This design was run with a modified .lib file in place of the original IHP SG13G2 PDK's. Gate delays, capacitances and power were changed (see the excerpt below), so these are not the results of the original IHP SG13G2. The PDK's .lef, .gds and wire RC files are unchanged.

$ cat src/rtl/fpu_io_pkg.sv
// Shared types and constants for the fpu_io byte-serial front end.
// Optional build macro FPU_IO_STATUS_EN adds a trailing flags byte to every result frame.
package fpu_io_pkg;

    typedef enum logic [2:0] {
        StIdle,
        StRxA,
        StRxB,
        StIssue,
        StWait,
        StTx
    } state_e;

    localparam logic [1:0] OP_ADD = 2'd0;
    localparam logic [1:0] OP_SUB = 2'd1;
    localparam logic [1:0] OP_MUL = 2'd2;
    localparam logic [1:0] OP_DIV = 2'd3;

    localparam int unsigned OPERAND_BYTES = 4;
    localparam int unsigned RESULT_BYTES  = 4;

    // Exception flags {NV, DZ, OF, UF, NX} packed into the low bits of the status byte.
    function automatic logic [7:0] status_byte(input logic [4:0] flags);
        return {3'b000, flags};
    endfunction

endpackage

$ cat src/rtl/fpu_io_if.sv
// Host byte channels plus the FPU core issue/completion bus of the fpu_io front end.
// The slave modport is the sequencer side; master is the host/core side.
interface fpu_io_if;

    logic [7:0]  in_data;
    logic        in_valid;
    logic        in_ready;
    logic [7:0]  out_data;
    logic        out_valid;
    logic        out_ready;
    logic [1:0]  fpu_op;
    logic [31:0] fpu_a;
    logic [31:0] fpu_b;
    logic        fpu_start;
    logic        fpu_done;
    logic [31:0] fpu_result;
    logic [4:0]  fpu_flags;

    modport master (
        output in_data, in_valid, out_ready, fpu_done, fpu_result, fpu_flags,
        input  in_ready, out_data, out_valid, fpu_op, fpu_a, fpu_b, fpu_start
    );

    modport slave (
        input  in_data, in_valid, out_ready, fpu_done, fpu_result, fpu_flags,
        output in_ready, out_data, out_valid, fpu_op, fpu_a, fpu_b, fpu_start
    );

endinterface

$ cat src/rtl/fpu_io_serializer.sv
// Result holding register that presents one byte at a time, most significant byte first.
// With FPU_IO_STATUS_EN the loaded word is one byte wider (flags appended by the top).
module fpu_io_serializer
    import fpu_io_pkg::*;
#(
    parameter int unsigned NumBytes = RESULT_BYTES,
    parameter int unsigned IdxW     = 2
) (
    input  logic                  clk,
    input  logic                  rst,
    input  logic                  load,
    input  logic [8*NumBytes-1:0] word,
    input  logic [IdxW-1:0]       idx,
    output logic [7:0]            data,
    output logic                  last
);

    logic [8*NumBytes-1:0] word_q;

    always_ff @(posedge clk or posedge rst) begin
        if (rst) begin
            word_q <= '0;
        end else if (load) begin
            word_q <= word;
        end
    end

    // Index 0 selects the most significant byte.
    always_comb begin
        data = 8'h00;
        for (int unsigned i = 0; i < NumBytes; i++) begin
            if (idx == IdxW'(i)) begin
                data = word_q[8*(NumBytes-1-i) +: 8];
            end
        end
    end

    assign last = (idx == IdxW'(NumBytes - 1));

endmodule

$ cat src/rtl/fpu_io_sequencer.sv
// Byte-serial front end: collects opcode + two operands, issues one FPU op, streams result back.
// Define FPU_IO_STATUS_EN to append a {3'b000, flags} byte after the 32-bit result.
module fpu_io_sequencer #(
    parameter int unsigned RESULT_BYTES = fpu_io_pkg::RESULT_BYTES
) (
    input logic     clk,
    input logic     rst,
    input logic     ena,
    fpu_io_if.slave bus
);

    import fpu_io_pkg::*;

`ifdef FPU_IO_STATUS_EN
    localparam int unsigned OutBytes = RESULT_BYTES + 1;
    localparam int unsigned IdxW     = 3;
`else
    localparam int unsigned OutBytes = RESULT_BYTES;
    localparam int unsigned IdxW     = 2;
`endif

    localparam logic [IdxW-1:0] OperandLast = IdxW'(OPERAND_BYTES - 1);

    state_e                state_q;
    logic [IdxW-1:0]       byte_idx_q;
    logic [1:0]            op_q;
    logic [31:0]           a_q;
    logic [31:0]           b_q;
    logic                  start_q;
    logic                  in_ready_q;
    logic                  out_valid_q;

    logic                  in_fire;
    logic                  out_fire;
    logic                  load;
    logic                  last;
    logic [8*OutBytes-1:0] load_word;

    assign in_fire  = ena & bus.in_valid & in_ready_q;
    assign out_fire = ena & out_valid_q & bus.out_ready;
    // Completion outside StWait (stray or from an aborted frame) is dropped here.
    assign load     = ena & bus.fpu_done & (state_q == StWait);

`ifdef FPU_IO_STATUS_EN
    assign load_word = {bus.fpu_result, status_byte(bus.fpu_flags)};
`else
    logic unused_flags;
    assign unused_flags = ^bus.fpu_flags;
    assign load_word    = bus.fpu_result;
`endif

    always_ff @(posedge clk or posedge rst) begin
        if (rst) begin
            state_q     <= StIdle;
            byte_idx_q  <= '0;
            op_q        <= OP_ADD;
            a_q         <= '0;
            b_q         <= '0;
            start_q     <= 1'b0;
            in_ready_q  <= 1'b1;
            out_valid_q <= 1'b0;
        end else if (ena) begin
            unique case (state_q)
                StIdle: begin
                    if (in_fire) begin
                        op_q       <= bus.in_data[1:0];
                        byte_idx_q <= '0;
                        state_q    <= StRxA;
                    end
                end
                StRxA: begin
                    if (in_fire) begin
                        a_q <= {a_q[23:0], bus.in_data};
                        if (byte_idx_q == OperandLast) begin
                            byte_idx_q <= '0;
                            state_q    <= StRxB;
                        end else begin
                            byte_idx_q <= byte_idx_q + 1'b1;
                        end
                    end
                end
                StRxB: begin
                    if (in_fire) begin
                        b_q <= {b_q[23:0], bus.in_data};
                        if (byte_idx_q == OperandLast) begin
                            byte_idx_q <= '0;
                            start_q    <= 1'b1;
                            in_ready_q <= 1'b0;
                            state_q    <= StIssue;
                        end else begin
                            byte_idx_q <= byte_idx_q + 1'b1;
                        end
                    end
                end
                StIssue: begin
                    start_q    <= 1'b0;
                    byte_idx_q <= '0;
                    state_q    <= StWait;
                end
                StWait: begin
                    if (load) begin
                        byte_idx_q  <= '0;
                        out_valid_q <= 1'b1;
                        state_q     <= StTx;
                    end
                end
                StTx: begin
                    if (out_fire) begin
                        if (last) begin
                            byte_idx_q  <= '0;
                            out_valid_q <= 1'b0;
                            in_ready_q  <= 1'b1;
                            state_q     <= StIdle;
                        end else begin
                            byte_idx_q <= byte_idx_q + 1'b1;
                        end
                    end
                end
                default: begin
                    state_q <= StIdle;
                end
            endcase
        end
    end

    fpu_io_serializer #(
        .NumBytes(OutBytes),
        .IdxW    (IdxW)
    ) u_serializer (
        .clk (clk),
        .rst (rst),
        .load(load),
        .word(load_word),
        .idx (byte_idx_q),
        .data(bus.out_data),
        .last(last)
    );

    assign bus.in_ready  = in_ready_q;
    assign bus.out_valid = out_valid_q;
    assign bus.fpu_start = start_q;
    assign bus.fpu_op    = op_q;
    assign bus.fpu_a     = a_q;
    assign bus.fpu_b     = b_q;

    // Start may be held through ena-low cycles but never survives an enabled edge.
    start_single: assert property (@(posedge clk) disable iff (rst)
        (start_q && ena) |=> !start_q);
    out_hold: assert property (@(posedge clk) disable iff (rst)
        (out_valid_q && !(ena && bus.out_ready)) |=> $stable(bus.out_data));
    channel_excl: assert property (@(posedge clk) disable iff (rst)
        !(in_ready_q && out_valid_q));

endmodule

$ cat src/flat_wrapper.sv
// flat-port wrapper written by rule: the top's interface ports become plain ports
module fpu_io_sequencer_flat import fpu_io_pkg::*;
#(
    parameter int unsigned RESULT_BYTES = fpu_io_pkg::RESULT_BYTES
)
  (clk, rst, ena, bus_in_data, bus_in_valid, bus_out_ready, bus_fpu_done, bus_fpu_result, bus_fpu_flags, bus_in_ready, bus_out_data, bus_out_valid, bus_fpu_op, bus_fpu_a, bus_fpu_b, bus_fpu_start);
  fpu_io_if bus_i ();
  input logic clk;
  input logic rst;
  input logic ena;
  input wire logic [$bits(bus_i.in_data)-1:0] bus_in_data;
  input wire logic [$bits(bus_i.in_valid)-1:0] bus_in_valid;
  input wire logic [$bits(bus_i.out_ready)-1:0] bus_out_ready;
  input wire logic [$bits(bus_i.fpu_done)-1:0] bus_fpu_done;
  input wire logic [$bits(bus_i.fpu_result)-1:0] bus_fpu_result;
  input wire logic [$bits(bus_i.fpu_flags)-1:0] bus_fpu_flags;
  output wire logic [$bits(bus_i.in_ready)-1:0] bus_in_ready;
  output wire logic [$bits(bus_i.out_data)-1:0] bus_out_data;
  output wire logic [$bits(bus_i.out_valid)-1:0] bus_out_valid;
  output wire logic [$bits(bus_i.fpu_op)-1:0] bus_fpu_op;
  output wire logic [$bits(bus_i.fpu_a)-1:0] bus_fpu_a;
  output wire logic [$bits(bus_i.fpu_b)-1:0] bus_fpu_b;
  output wire logic [$bits(bus_i.fpu_start)-1:0] bus_fpu_start;
  assign bus_i.in_data = bus_in_data;
  assign bus_i.in_valid = bus_in_valid;
  assign bus_i.out_ready = bus_out_ready;
  assign bus_i.fpu_done = bus_fpu_done;
  assign bus_i.fpu_result = bus_fpu_result;
  assign bus_i.fpu_flags = bus_fpu_flags;
  assign bus_in_ready = bus_i.in_ready;
  assign bus_out_data = bus_i.out_data;
  assign bus_out_valid = bus_i.out_valid;
  assign bus_fpu_op = bus_i.fpu_op;
  assign bus_fpu_a = bus_i.fpu_a;
  assign bus_fpu_b = bus_i.fpu_b;
  assign bus_fpu_start = bus_i.fpu_start;
  fpu_io_sequencer #(.RESULT_BYTES(RESULT_BYTES)) u_core (.clk(clk), .rst(rst), .ena(ena), .bus(bus_i));
endmodule
$ cat config.mk
export PLATFORM = ihp-sg13g2
export DESIGN_NAME = fpu_io_sequencer_flat
export DESIGN_NICKNAME = d
export VERILOG_FILES = /design/src/rtl/fpu_io_pkg.sv /design/src/rtl/fpu_io_if.sv /design/src/rtl/fpu_io_serializer.sv /design/src/rtl/fpu_io_sequencer.sv /design/src/flat_wrapper.sv
export SDC_FILE = /design/constraint.sdc
export NUM_CORES = 1
export LEC_CHECK = 0
export ABC_CLOCK_PERIOD_IN_PS = 2150
export BUFFER_PORTS_ARGS = -buffer_cell sg13g2_buf_2
export CAP_MARGIN = 30
export CORE_ASPECT_RATIO = 1.75
export CORE_MARGIN = 20
export CORE_UTILIZATION = 53
export DETAILED_ROUTE_END_ITERATION = 8
export GPL_TIMING_DRIVEN = 0
export LIB_FILES = /design/modified/sg13g2_stdcell_typ_1p20V_25C.lib
export PLACE_DENSITY = 0.82
export SLEW_MARGIN = 20
export SYNTH_ARGS = -nofsm -noshare
export SYNTH_HDL_FRONTEND = slang
export SYNTH_HIERARCHICAL = 1
export SYNTH_SLANG_ARGS = --single-unit
export TNS_END_PERCENT = 20
$ cat constraint.sdc
create_clock -name clk -period 2.15 [get_ports clk]
set_clock_uncertainty 0.2 [all_clocks]
set_input_delay 0.1075 -clock clk [delete_from_list [all_inputs] [get_ports clk]]
set_output_delay 0.1075 -clock clk [all_outputs]
set_load 0.02 [all_outputs]
$ cat ihp-sg13g2_excerpts/config.mk
# From ihp-sg13g2/config.mk (excerpt)
# A value set with ?= is a default, which the design's own settings replace.
export DONT_USE_CELLS += \
sg13g2_lgcp_1 \
sg13g2_sighold \
sg13g2_slgcp_1 \
sg13g2_dfrbp_2
export IO_PLACER_V ?= Metal2
export IO_PLACER_H ?= Metal3
export CORE_MARGIN ?= 17.5
export PLACE_DENSITY ?= 0.65
export MIN_ROUTING_LAYER    ?= Metal2
export MAX_ROUTING_LAYER    ?= Metal5
$ cat ihp-sg13g2_excerpts/tech.lef
# From ihp-sg13g2/lef/sg13g2_tech.lef (excerpt)
LAYER Metal1
  TYPE ROUTING ;
  DIRECTION HORIZONTAL ;
  PITCH 0.42 ;
  WIDTH 0.16 ;
END Metal1
LAYER Metal2
  TYPE ROUTING ;
  DIRECTION VERTICAL ;
  PITCH 0.48 ;
  WIDTH 0.20 ;
END Metal2
LAYER Metal3
  TYPE ROUTING ;
  DIRECTION HORIZONTAL ;
  PITCH 0.42 ;
  WIDTH 0.20 ;
END Metal3
LAYER Metal4
  TYPE ROUTING ;
  DIRECTION VERTICAL ;
  PITCH 0.48 ;
  WIDTH 0.20 ;
END Metal4
LAYER Metal5
  TYPE ROUTING ;
  DIRECTION HORIZONTAL ;
  PITCH 0.42 ;
  WIDTH 0.20 ;
END Metal5
# From ihp-sg13g2/lef/sg13g2_stdcell.lef (excerpt)
SITE CoreSite
  CLASS CORE ;
  SIZE 0.48 BY 3.78 ;
END CoreSite
$ cat ihp-sg13g2_excerpts/setRC.tcl
# From ihp-sg13g2/setRC.tcl (excerpt)
# Resistance in kohm and capacitance in pF, per um of wire. Final timing uses extracted values instead.
set_layer_rc -layer Metal2 -resistance 2.53519E-03 -capacitance 1.69121E-04
set_layer_rc -layer Metal3 -resistance 1.54329E-03 -capacitance 1.82832E-04
set_layer_rc -layer Metal4 -resistance 6.31424E-04 -capacitance 1.66454E-04
set_layer_rc -layer Metal5 -resistance 6.84051E-04 -capacitance 8.57431E-05
set_wire_rc -signal -resistance 2.07259E-03 -capacitance 1.73072E-04
set_wire_rc -clock -resistance 2.48603E-03 -capacitance 1.44812E-04
$ cat ihp-sg13g2_excerpts/modified/cells.lib
/* Modified .lib (not the original IHP SG13G2 values) */
/* An excerpt, not the whole library; the values are the modified ones that the flow read. Cells:
   for some kinds of gate, the type with the most instances after synthesis of run 1. Some cells of
   the worst setup path after layout of run 1 are included. Some of that path's arcs have their
   delay table, with only the index points near the path's slews and loads. Of an arc's conditions,
   only those that set its delay on the path are kept. Further tables are examples, with their first
   few index points only. Other cells, attributes and tables are omitted. */
/* /design/modified/sg13g2_stdcell_typ_1p20V_25C.lib (modified) */
library (sg13g2_stdcell_typ_1p20V_25C) {
  delay_model : table_lookup;
  capacitive_load_unit (1,pf);
  leakage_power_unit : "1pW";
  time_unit : "1ns";
  voltage_unit : "1V";
  nom_voltage : 1.2;
  power_lut_template (POWER_7x7ds1) {
    variable_1 : input_transition_time;
    variable_2 : total_output_net_capacitance;
  }
  lu_table_template (TIMING_DELAY_7x7ds1) {
    variable_1 : input_net_transition;
    variable_2 : total_output_net_capacitance;
  }
  power_lut_template (passive_POWER_7x1ds1) {
    variable_1 : input_transition_time;
  }
  cell (sg13g2_a21o_1) {
    area : 12.7008;
    cell_leakage_power : 245.359;
    pin (X) {
      direction : "output";
      function : "((A1*A2)+B1)";
    }
    pin (A1) {
      direction : "input";
      capacitance : 0.00266323;
    }
    pin (A2) {
      direction : "input";
      capacitance : 0.00275119;
    }
    pin (B1) {
      direction : "input";
      capacitance : 0.002579;
    }
  }
  cell (sg13g2_a22oi_1) {
    area : 10.8486;
    pin (Y) {
      direction : "output";
      function : "!((A1*A2)+(B1*B2))";
      timing () {
        related_pin : "B1";
        timing_sense : negative_unate;
        timing_type : combinational;
        when : "(A1 * !A2)";
        cell_fall (TIMING_DELAY_7x7ds1) {
          index_1 ("0.0186, 0.0966");
          index_2 ("0.001, 0.0234");
          values ( \
            "0.0392895, 0.132523", \
            "0.0650739, 0.169775" \
          );
        }
      }
    }
    pin (A1) {
      direction : "input";
      capacitance : 0.00304154;
    }
    pin (A2) {
      direction : "input";
      capacitance : 0.00303378;
    }
    pin (B1) {
      direction : "input";
      capacitance : 0.00297711;
    }
    pin (B2) {
      direction : "input";
      capacitance : 0.00295508;
    }
  }
  cell (sg13g2_and2_1) {
    area : 9.072;
    cell_leakage_power : 174.765;
    pin (X) {
      direction : "output";
      function : "(A*B)";
      timing () {
        related_pin : "B";
        timing_sense : positive_unate;
        timing_type : combinational;
        cell_rise (TIMING_DELAY_7x7ds1) {
          index_1 ("0.174, 0.3294, 0.6408");
          index_2 ("0.001, 0.0234");
          values ( \
            "0.158489, 0.24986", \
            "0.197711, 0.292337", \
            "0.251415, 0.356022" \
          );
        }
      }
    }
    pin (A) {
      direction : "input";
      capacitance : 0.00251713;
    }
    pin (B) {
      direction : "input";
      capacitance : 0.00251076;
    }
  }
  cell (sg13g2_buf_8) {
    area : 23.5872;
    cell_leakage_power : 962.839;
    pin (X) {
      direction : "output";
      function : "A";
      internal_power () {
        related_pin : "A";
        rise_power (POWER_7x7ds1) {
          index_1 ("0.0186, 0.0966, 0.174");
          index_2 ("0.001, 0.1872, 0.312");
          values ( \
            "0.042811, 0.0477072, 0.0479549", \
            "0.0419676, 0.0453557, 0.0465271", \
            "0.0424946, 0.0446465, 0.044914" \
          );
        }
      }
    }
    pin (A) {
      direction : "input";
      capacitance : 0.00976499;
    }
  }
  cell (sg13g2_dfrbpq_1) {
    area : 48.9888;
    cell_leakage_power : 500.306;
    pin (Q) {
      direction : "output";
      function : "IQ";
      timing () {
        related_pin : "CLK";
        timing_sense : non_unate;
        timing_type : rising_edge;
        cell_rise (TIMING_DELAY_7x7ds1) {
          index_1 ("0.0186, 0.0966");
          index_2 ("0.0234, 0.039");
          values ( \
            "0.237065, 0.283413", \
            "0.277881, 0.324353" \
          );
        }
      }
    }
    pin (CLK) {
      direction : "input";
      capacitance : 0.00357289;
      internal_power () {
        rise_power (passive_POWER_7x1ds1) {
          index_1 ("0.0186, 0.0966");
          values ( \
            "0.0123724, 0.0119398" \
          );
        }
      }
    }
    pin (D) {
      direction : "input";
      capacitance : 0.00183131;
    }
    pin (RESET_B) {
      direction : "input";
      capacitance : 0.00656179;
    }
    ff (IQ,IQN) {
      clear : "RESET_B'";
      clocked_on : "CLK";
      next_state : "D";
    }
  }
  cell (sg13g2_dlygate4sd3_1) {
    area : 16.3296;
    pin (X) {
      direction : "output";
      function : "A";
      timing () {
        related_pin : "A";
        timing_sense : positive_unate;
        timing_type : combinational;
        cell_fall (TIMING_DELAY_7x7ds1) {
          index_1 ("0.0186, 0.0966");
          index_2 ("0.001, 0.0234");
          values ( \
            "0.319448, 0.388976", \
            "0.357847, 0.427354" \
          );
        }
      }
    }
    pin (A) {
      direction : "input";
      capacitance : 0.001712;
    }
  }
  cell (sg13g2_inv_1) {
    area : 5.4432;
    cell_leakage_power : 66.1534;
    pin (Y) {
      direction : "output";
      function : "!(A)";
      timing () {
        related_pin : "A";
        timing_sense : negative_unate;
        timing_type : combinational;
        cell_rise (TIMING_DELAY_7x7ds1) {
          index_1 ("0.0186, 0.0966, 0.174");
          index_2 ("0.001, 0.0234, 0.039");
          values ( \
            "0.0152179, 0.0628237, 0.0948214", \
            "0.0294767, 0.0942605, 0.127533", \
            "0.0365999, 0.119162, 0.156315" \
          );
        }
      }
    }
    pin (A) {
      direction : "input";
      capacitance : 0.00335492;
    }
  }
  cell (sg13g2_mux2_1) {
    area : 18.144;
    cell_leakage_power : 307.924;
    pin (X) {
      direction : "output";
      function : "(!S*A0)+(S*A1)";
      timing () {
        related_pin : "A0";
        timing_sense : positive_unate;
        timing_type : combinational;
        cell_rise (TIMING_DELAY_7x7ds1) {
          index_1 ("0.0186, 0.0966, 0.174");
          index_2 ("0.001, 0.0234");
          values ( \
            "0.0567666, 0.107509", \
            "0.0822841, 0.133266", \
            "0.0996486, 0.151272" \
          );
        }
      }
      internal_power () {
        related_pin : "S";
        rise_power (POWER_7x7ds1) {
          index_1 ("0.0186, 0.0966, 0.174");
          index_2 ("0.001, 0.0234");
          values ( \
            "0.00689835, 0.0071876", \
            "0.00682893, 0.00710351", \
            "0.00680521, 0.00702599" \
          );
        }
      }
    }
    pin (A0) {
      direction : "input";
      capacitance : 0.00241908;
    }
    pin (A1) {
      direction : "input";
      capacitance : 0.00250961;
    }
    pin (S) {
      direction : "input";
      capacitance : 0.00439377;
    }
  }
  cell (sg13g2_nand2_1) {
    area : 7.2576;
    cell_leakage_power : 87.7452;
    pin (Y) {
      direction : "output";
      function : "!(A*B)";
    }
    pin (A) {
      direction : "input";
      capacitance : 0.00268391;
    }
    pin (B) {
      direction : "input";
      capacitance : 0.00276965;
    }
  }
  cell (sg13g2_nand3_1) {
    area : 9.072;
    pin (Y) {
      direction : "output";
      function : "!(A*B*C)";
      timing () {
        related_pin : "A";
        timing_sense : negative_unate;
        timing_type : combinational;
        cell_fall (TIMING_DELAY_7x7ds1) {
          index_1 ("0.0186, 0.0966");
          index_2 ("0.001, 0.0234");
          values ( \
            "0.0601836, 0.246933", \
            "0.0951062, 0.297401" \
          );
        }
      }
    }
    pin (A) {
      direction : "input";
      capacitance : 0.00267819;
    }
    pin (B) {
      direction : "input";
      capacitance : 0.00279883;
    }
    pin (C) {
      direction : "input";
      capacitance : 0.00277063;
    }
  }
  cell (sg13g2_nor2_1) {
    area : 7.2576;
    cell_leakage_power : 127.702;
    pin (Y) {
      direction : "output";
      function : "!(A+B)";
      timing () {
        related_pin : "A";
        timing_sense : negative_unate;
        timing_type : combinational;
        cell_rise (TIMING_DELAY_7x7ds1) {
          index_1 ("0.0186, 0.0966, 0.174");
          index_2 ("0.001, 0.0234, 0.039");
          values ( \
            "0.0461427, 0.190209, 0.288966", \
            "0.0721717, 0.224444, 0.323533", \
            "0.0863148, 0.254316, 0.354669" \
          );
        }
      }
    }
    pin (A) {
      direction : "input";
      capacitance : 0.00370963;
    }
    pin (B) {
      direction : "input";
      capacitance : 0.00356125;
    }
  }
  cell (sg13g2_o21ai_1) {
    area : 9.072;
    cell_leakage_power : 129.173;
    pin (Y) {
      direction : "output";
      function : "!((A1+A2)*B1)";
      timing () {
        related_pin : "A1";
        timing_sense : negative_unate;
        timing_type : combinational;
        cell_rise (TIMING_DELAY_7x7ds1) {
          index_1 ("0.0186, 0.0966");
          index_2 ("0.001, 0.0234");
          values ( \
            "0.0521364, 0.174429", \
            "0.0743717, 0.199705" \
          );
        }
      }
    }
    pin (A1) {
      direction : "input";
      capacitance : 0.00374242;
    }
    pin (A2) {
      direction : "input";
      capacitance : 0.00370807;
    }
    pin (B1) {
      direction : "input";
      capacitance : 0.00356269;
    }
  }
  cell (sg13g2_or4_1) {
    area : 14.5152;
    cell_leakage_power : 130.314;
    pin (X) {
      direction : "output";
      function : "(A+B+C+D)";
      timing () {
        related_pin : "A";
        timing_sense : positive_unate;
        timing_type : combinational;
        cell_rise (TIMING_DELAY_7x7ds1) {
          index_1 ("0.0186, 0.0966");
          index_2 ("0.001, 0.0234, 0.039");
          values ( \
            "0.0493115, 0.100149, 0.132404", \
            "0.0807599, 0.131486, 0.163752" \
          );
        }
      }
    }
    pin (A) {
      direction : "input";
      capacitance : 0.00336421;
    }
    pin (B) {
      direction : "input";
      capacitance : 0.0032463;
    }
    pin (C) {
      direction : "input";
      capacitance : 0.00320371;
    }
    pin (D) {
      direction : "input";
      capacitance : 0.00309698;
    }
  }
}
# results with the modified .lib
* The excerpt's cells in the synthesized netlist of run 1
** Instances and area
- dfrbpq_1 :: count 106, total area 5192.8 um^2
- mux2_1 :: count 93, total area 1687.4 um^2
- buf_8 :: count 8, total area 188.7 um^2
- o21ai_1 :: count 8, total area 72.6 um^2
- inv_1 :: count 8, total area 43.5 um^2
- nand2_1 :: count 6, total area 43.5 um^2
- nor2_1 :: count 6, total area 43.5 um^2
- nand3_1 :: count 4, total area 36.3 um^2
- a21o_1 :: count 3, total area 38.1 um^2
- a22oi_1 :: count 3, total area 32.5 um^2
- or4_1 :: count 2, total area 29.0 um^2
- and2_1 :: count 2, total area 18.1 um^2
- other types (18) :: count 45, total area 909.0 um^2
- all cells :: count 294, total area 8335.2 um^2

* Worst setup path after layout of run 1, arc by arc
Loads are pin plus wire capacitance. Wire resistance can move a delay away from a plain table lookup.
** Start of the path
- Path kind :: reg2reg
- Launch clock arrival :: 0.2723 ns
** Arcs
- dfrbpq_1 :: pins CLK->Q, edges rise->rise, wire delay to the input 0.0000 ns, input slew 0.0274 ns, fanout 4, load capacitance 0.0277 pF, cell delay 0.2541 ns, output arrival 0.5264 ns
- buf_8 :: pins A->X, edges rise->rise, wire delay to the input 0.0005 ns, input slew 0.1262 ns, fanout 2, load capacitance 0.0195 pF, cell delay 0.0983 ns, output arrival 0.6252 ns
- buf_1 :: pins A->X, edges rise->rise, wire delay to the input 0.0002 ns, input slew 0.0249 ns, fanout 8, load capacitance 0.0945 pF, cell delay 0.2804 ns, output arrival 0.9058 ns
- and2_1 :: pins B->X, edges rise->rise, wire delay to the input 0.0002 ns, input slew 0.3441 ns, fanout 3, load capacitance 0.0121 pF, cell delay 0.2472 ns, output arrival 1.1531 ns
- nand3_1 :: pins A->Y, edges rise->fall, wire delay to the input 0.0000 ns, input slew 0.0848 ns, fanout 2, load capacitance 0.0072 pF, cell delay 0.1447 ns, output arrival 1.2979 ns
- nand2_1 :: pins B->Y, edges fall->rise, wire delay to the input 0.0000 ns, input slew 0.1261 ns, fanout 1, load capacitance 0.0042 pF, cell delay 0.0962 ns, output arrival 1.3942 ns
- a22oi_1 :: pins B1->Y, edges rise->fall, wire delay to the input 0.0000 ns, input slew 0.0687 ns, fanout 1, load capacitance 0.0051 pF, cell delay 0.0741 ns, output arrival 1.4682 ns
- dlygate4sd3_1 :: pins A->X, edges fall->fall, wire delay to the input 0.0000 ns, input slew 0.0777 ns, fanout 1, load capacitance 0.0046 pF, cell delay 0.3596 ns, output arrival 1.8279 ns
** At the end point
- Data arrival time :: 1.8280 ns
- Required time :: 2.1045 ns
- Slack :: 0.2765 ns

# results with the modified .lib
==> metrics.md, run 1 <==
| Metric | Value |
|---|---|
| Gate Count Post-Synth | `294` |
| Number of clock sinks | `106` |
| Clock power frac | `0.254` |
| Switching Share | `0.215` |
| F_max | `534 MHz` |
| Ys flop type | `dfrbpq_1` |
| ANT cells | `0` |
| GPL Wtd Cong | `0.566` |
| Flops & latches, synth | `106` |
| Area contributors post-synth | `dfrbpq_1 (62%), mux2_1 (20%), mux4_1 (3.7%)` |
| Hold path depth | `5` |
| HP Class | `input port to flop` |
| Starting Density | `0.542` |
| Hold_ws | `66.8 ps` |
| Gate power share | `0.202` |
| Worst Path Required | `2100 ps` |
| Internal Power | `6.06 mW` |
| ANT nets after route | `0` |
| Slew margin rel. | `0.766` |
| Vias in the first global route | `3398` |
| First-pass DRT Iterations | `4` |
| Ratio of total power to cell area | `692 nW/um^2` |
| R2R cell count | `7` |
| Max-slew violations | `0` |
| Most frequent cells after synthesis | `dfrbpq_1 (106), mux2_1 (93)` |
| RSZ-0062 raised after global routing | `no` |
| Setup Crit Path Kind | `flop to flop` |
| # IOs | `128` |
| Port Buf Inserts | `122` |
| Share of cells above drive strength 1 | `0.320` |
| Setup TNS | `0 ps` |
| Post-layout min period | `1870 ps` |
| GRT Util Overall | `0.0886` |
| DRT Wirelength | `17.7 mm` |
| Leakage | `484 nW` |
| CP max stage cell | `dlygate4sd3_1` |
| Max_cap viols | `0` |
| Final setup fails | `0` |
| Sw power | `1.66 mW` |
| Most frequent cell after synthesis | `dfrbpq_1` |
| Clk pin slew, worst setup/hold paths | `30 ps` |
| Crit Path Max Fanout | `8` |
| End of the worst register-to-register path | `u_core/bus.out_valid` |
| CP startpoint kind | `flop` |
| Sequential share of power | `0.544` |
| H-tree level count | `4` |
| Post-route cell area | `11200 um^2` |
| Crit end category | `flop` |
| Critical path's largest stage delay | `360 ps` |
| Mapped cell area | `8340 um^2` |
| Final Hold Fails | `0` |
| Hpwl dp | `13.0 mm` |
| Synth Net Count | `345` |
| Nets | `560` |
| Area share of the largest cell type after synthesis | `0.623` |
| TritonCTS Buffers | `17` |
| Overflow after GRT | `0` |
| Crit-path cells | `buf_8 -> buf_1 -> and2_1 -> nand3_1 -> nand2_1 -> a22oi_1 -> dlygate4sd3_1` |
| Vias | `3145` |
| Die ar. | `27800 um^2` |
| Register area | `5190 um^2` |
| Final Total Pwr | `7.72 mW` |
| DR WL/cell | `34.5 um` |
| CTS tree | `done` |
| Peak VDD IR | `7.26 mV` |
| Die H | `206 um` |
| Hold endpoint | `u_core/bus.fpu_op[1]` |
| Critical path data arrival time | `1830 ps` |
| Area leader, netlist | `dfrbpq_1` |
| Distinct cell type count of the synthesized netlist | `30` |
| Measured slew at the worst slew-check pin | `587 ps` |
| Vias per cell | `6.13` |
| Row Count | `43` |
| Share of the yosys chip area belonging to registers | `0.623` |
| Yosys synthesis warning count | `5` |
| Placeable Area | `15400 um^2` |
| Run status | `finished, violations left` |
| Root Driver | `buf_8` |
| Hold path start | `bus_in_valid` |
| Die width | `135 um` |
| Tap cells | `0` |
| Max-fanout violation count | `1` |
| Postcts setup bufs | `0` |
| Layout area overhead | `33.9%` |
| Reg-to-reg slack, setup | `280 ps` |
| Worst-skew pair later-pin latency | `280 ps` |
| Max Buffers Root-to-Sink | `2` |
| Tcrit/Tclk final | `0.871` |
| Starting DRT DRC Count | `171` |
| Reg2reg start | `u_core/byte_idx_q[0]` |
| First-pass GRT wire length | `26.0 mm` |
| Failing checks | `fanout limit` |
| Largest net degree at the start of global routing | `17` |
| Avg Cell Area, Syn | `28.4 um^2` |
| Placed cell areas | `9660 um^2` |
| Initial antenna violation count | `0` |
| # fillers | `568` |
| DRC viols | `0` |
| Area occupied by multi-input gates | `2680 um^2` |
-- worst max path at each step --
stage	start	end	depth (start not counted)
4_1_cts	u_core/bus.in_ready	u_core/bus.fpu_b[14]	6
3_5_place_dp	u_core/bus.in_ready	u_core/bus.fpu_b[21]	6
5_1_grt	u_core/bus.in_ready	u_core/bus.fpu_b[14]	6
3_3_place_gp	rst	u_core/bus.fpu_a[22]	2
6_report	u_core/byte_idx_q[0]	u_core/bus.out_valid	7
2_1_floorplan	rst	u_core/bus.fpu_a[0]	1
-- critical path, delay by kind of cell, from the launching register on --
kind,cells,cell delay (ps)
buffers and inverters,3,740
and+or+nand+nor,3,490
AOI/OAI and AO/OA,1,70
DFF,1,250
-- cell families after synthesis --
family | count (synthesis) | share of synthesized area
mux | 107 | 0.253
flops | 106 | 0.623
buf+inv | 25 | 0.0559
simple gates | 38 | 0.0455
compound gates | 18 | 0.0222
-- cell usage in the layout (no fill, tap or decap), types with 3 or more instances in the layout --
master | netlist | routed
a21oi_1 | 3 | 3
nand2_1 | 6 | 6
inv_1 | 8 | 14
dfrbpq_1 | 106 | 106
nor3_1 | 3 | 3
mux4_1 | 8 | 8
nor2b_1 | 4 | 4
buf_1 | 1 | 31
mux2_2 | 6 | 6
nand3_1 | 4 | 4
buf_2 | 1 | 123
nor2_1 | 6 | 6
buf_8 | 8 | 9
a22oi_1 | 3 | 3
dlygate4sd3_1 | 0 | 44
o21ai_1 | 8 | 8
mux2_1 | 93 | 93
a21o_1 | 3 | 3
buf_16 | 4 | 20
-- state kept, by name, indices dropped and copies added (netlist names) --
signal                      cells
u_core/bus.in_ready             1
u_core/bus.out_valid            1
u_core/bus.fpu_op               2
u_core/bus.fpu_start            1
u_core/u_serializer/word_q     32
u_core/bus.fpu_b               32
u_core/byte_idx_q               2
u_core/state_q                  3
u_core/bus.fpu_a               32
-- metal layers --
metal	vias to the layer above	track usage	wire [um]
Metal5	-	0	22
Metal4	2	0.00692	453
Metal3	56	0.126	7520
Metal2	1488	0.235	9690
Metal1	1599	-	-
-- power groups by stage --
| stage | Clock, mW | Sequential (mW) | Combinational (mW) |
|---|---|---|---|
| 2_1_floorplan | 0 | 4.30 | 0.749 |
| 3_3_place_gp | 0 | 4.20 | 1.43 |
| 5_1_grt | 2.05 | 4.25 | 1.66 |
| 3_5_place_dp | 0 | 4.22 | 1.48 |
| 6_report | 1.96 | 4.20 | 1.56 |
| 4_1_cts | 1.97 | 4.20 | 1.56 |
-- area by class of cell --
type | count | area share
Buffer | 16 | 0.0372
Sequential cell | 106 | 0.465
Clock inverter | 6 | 0.00293
Timing Repair Buffer | 196 | 0.183
Multi-Input combinational cell | 163 | 0.240
Inverter | 9 | 0.00455
Clock buffer | 17 | 0.0671
-- stage by stage --
stage               std cells  utilization  setup WS (ps)
floorplan                 294            -            375
global placement          416        0.614          -11.8
detailed placement        446        0.628            313
CTS                       513        0.726            302
global route              513        0.726            172
finish                    513        0.726            277
-- what timing repair did --
action / 4_1_cts / 5_1_grt
setup endpoints to repair: 0 / 0
hold buffers: 44 / 0
resized for setup: 0 / 0
endpoints found under the hold margin: 57 / 0
(Power assumes the default switching activity.)
==> run 2: changes to the inputs <==
Settings changed: CORE_UTILIZATION 53 to 40, MAX_ROUTING_LAYER from default to Metal4, PLACE_DENSITY 0.82 to default.
# results with the modified .lib
==> metrics.md, run 2 (synthesis results as in run 1) <==
| Metric | Value |
|---|---|
| DRC viols | `0` |
| Gate power share | `0.200` |
| Worst Path Required | `2100 ps` |
| Postcts setup bufs | `0` |
| CTS tree | `done` |
| Fin util | `0.553` |
| Tap cells | `0` |
| HP Class | `input port to asynchronous set/reset pin` |
| Max Buffers Root-to-Sink | `2` |
| Worst-skew pair later-pin latency | `280 ps` |
| Vias | `3091` |
| Leakage | `866 nW` |
| Commonest non-fill, non-tap cell in the layout | `buf_2` |
| Max-fanout violation count | `1` |
| CP startpoint kind | `flop` |
| # IOs | `128` |
| Initial antenna violation count | `0` |
| Pre-CTS setup slack | `291 ps` |
| Placed cell areas | `9670 um^2` |
| Final Total Pwr | `7.70 mW` |
| Final setup fails | `0` |
| Share of cells above drive strength 1 | `0.319` |
| Vias in the first global route | `3469` |
| Reg2reg start | `u_core/byte_idx_q[0]` |
| Starting Density | `0.413` |
| DRT Wirelength | `17.6 mm` |
| Final Hold Fails | `1` |
| Post-route cell area | `11200 um^2` |
| Max-slew violations | `0` |
| Layout area overhead | `34.0%` |
| Placeable Area | `20200 um^2` |
| ANT cells | `0` |
| Finished Layout Cells | `514` |
| Overflow after GRT | `0` |
| Internal Power | `6.06 mW` |
| DR WL/cell | `34.2 um` |
| Largest net degree at the start of global routing | `17` |
| Post-layout min period | `1910 ps` |
| Nets | `561` |
| Die width | `149 um` |
| Metal3 routed WL | `8.31 mm` |
| Hold_ws | `-15.3 ps` |
| Ratio of total power to cell area | `690 nW/um^2` |
| Row Count | `49` |
| Die H | `231 um` |
| Starting DRT DRC Count | `90` |
| Hpwl dp | `13.3 mm` |
| ANT nets after route | `0` |
| GRT Util Overall | `0.0957` |
| Slew margin rel. | `0.771` |
| RSZ-0062 raised after global routing | `no` |
| Sequential share of power | `0.545` |
| Max_cap viols | `0` |
| Metal4 wire len | `277 um` |
| Highest metal used | `Metal4` |
| Setup Crit Path Kind | `flop to flop` |
| First-pass DRT Iterations | `5` |
| Measured slew at the worst slew-check pin | `574 ps` |
| Die ar. | `34400 um^2` |
| Final setup margin | `243 ps` |
| Peak VDD IR | `11.8 mV` |
| Crit Path Max Fanout | `8` |
| Switching Share | `0.213` |
| Setup TNS | `0 ps` |
| Most frequent cells in the layout | `buf_2 (123), dfrbpq_1 (106), mux2_1 (93), dlygate4sd3_1 (44), buf_1 (32)` |
| Failing checks | `hold timing, fanout limit` |
| Critical path data arrival time | `1850 ps` |
| Post-Place Cells | `447` |
| Clock power frac | `0.254` |
| First-pass GRT wire length | `26.0 mm` |
| F_max | `524 MHz` |
| GPL Wtd Cong | `0.720` |
| Port Buf Inserts | `122` |
| TritonCTS Buffers | `17` |
| Worst setup path start | `u_core/byte_idx_q[0]` |
| Sw power | `1.64 mW` |
| Number of clock sinks | `106` |
| Run status | `finished, violations left` |
| Crit end category | `flop` |
| H-tree level count | `4` |
| Tcrit/Tclk final | `0.887` |
| Root Driver | `buf_8` |
| Metal2 wire length | `8.97 mm` |
| Vias per cell | `6.01` |
| Clk pin slew, worst setup/hold paths | `30 ps` |
## run 2: layout make-up
| type | count | area, um^2 |
|---|---|---|
| Multi-Input combinational cell | 163 | 2680 |
| Inverter | 9 | 50.8 |
| Buffer | 16 | 415 |
| Fill cell | 980 | 9010 |
| Sequential cell | 106 | 5190 |
| Timing Repair Buffer | 197 | 2050 |
| Clock buffer | 17 | 749 |
| Clock inverter | 6 | 32.7 |
## run 2: timing repair
action / in CTS / in global routing
hold endpoints to repair: 57 / 0
hold buffers: 44 / 0
gates resized for setup: 0 / 0
## run 2: routing by layer
layer   GRT usage  vias to the layer above
Metal5          -                        -
Metal1          -                     1589
Metal3      0.112                       42
Metal2      0.170                     1460
Metal4          0                        0
## run 2: path summary, 6_finish.rpt
check                                                 end  slack, ps  cells after the start
hold reg to reg            u_core/u_serializer/word_q[26]        100                      1
setup reg to reg                     u_core/bus.out_valid        240                      7
hold / removal                       u_core/bus.fpu_b[26]        -20                      3
max in group asynchronous            u_core/bus.fpu_b[17]        920                      6
min in group clk                     u_core/bus.fpu_op[0]         60                      5
setup / recovery                     u_core/bus.out_valid        240                      7
## run 2: critical path, cell delays in order (launching register included)
cell and delay, ps:
dfrbpq_1 250, buf_8 90, buf_1 280, and2_1 250, nand3_1 180, nand2_1 100
a22oi_1 70, dlygate4sd3_1 360
## run 2: power by group through the flow
stage,combinational [mW],clock [mW],sequential (mW)
floorplan,0.749,0,4.30
global placement,1.44,0,4.21
detailed placement,1.48,0,4.23
CTS,1.55,1.98,4.20
global route,1.66,2.06,4.26
finish,1.54,1.96,4.20
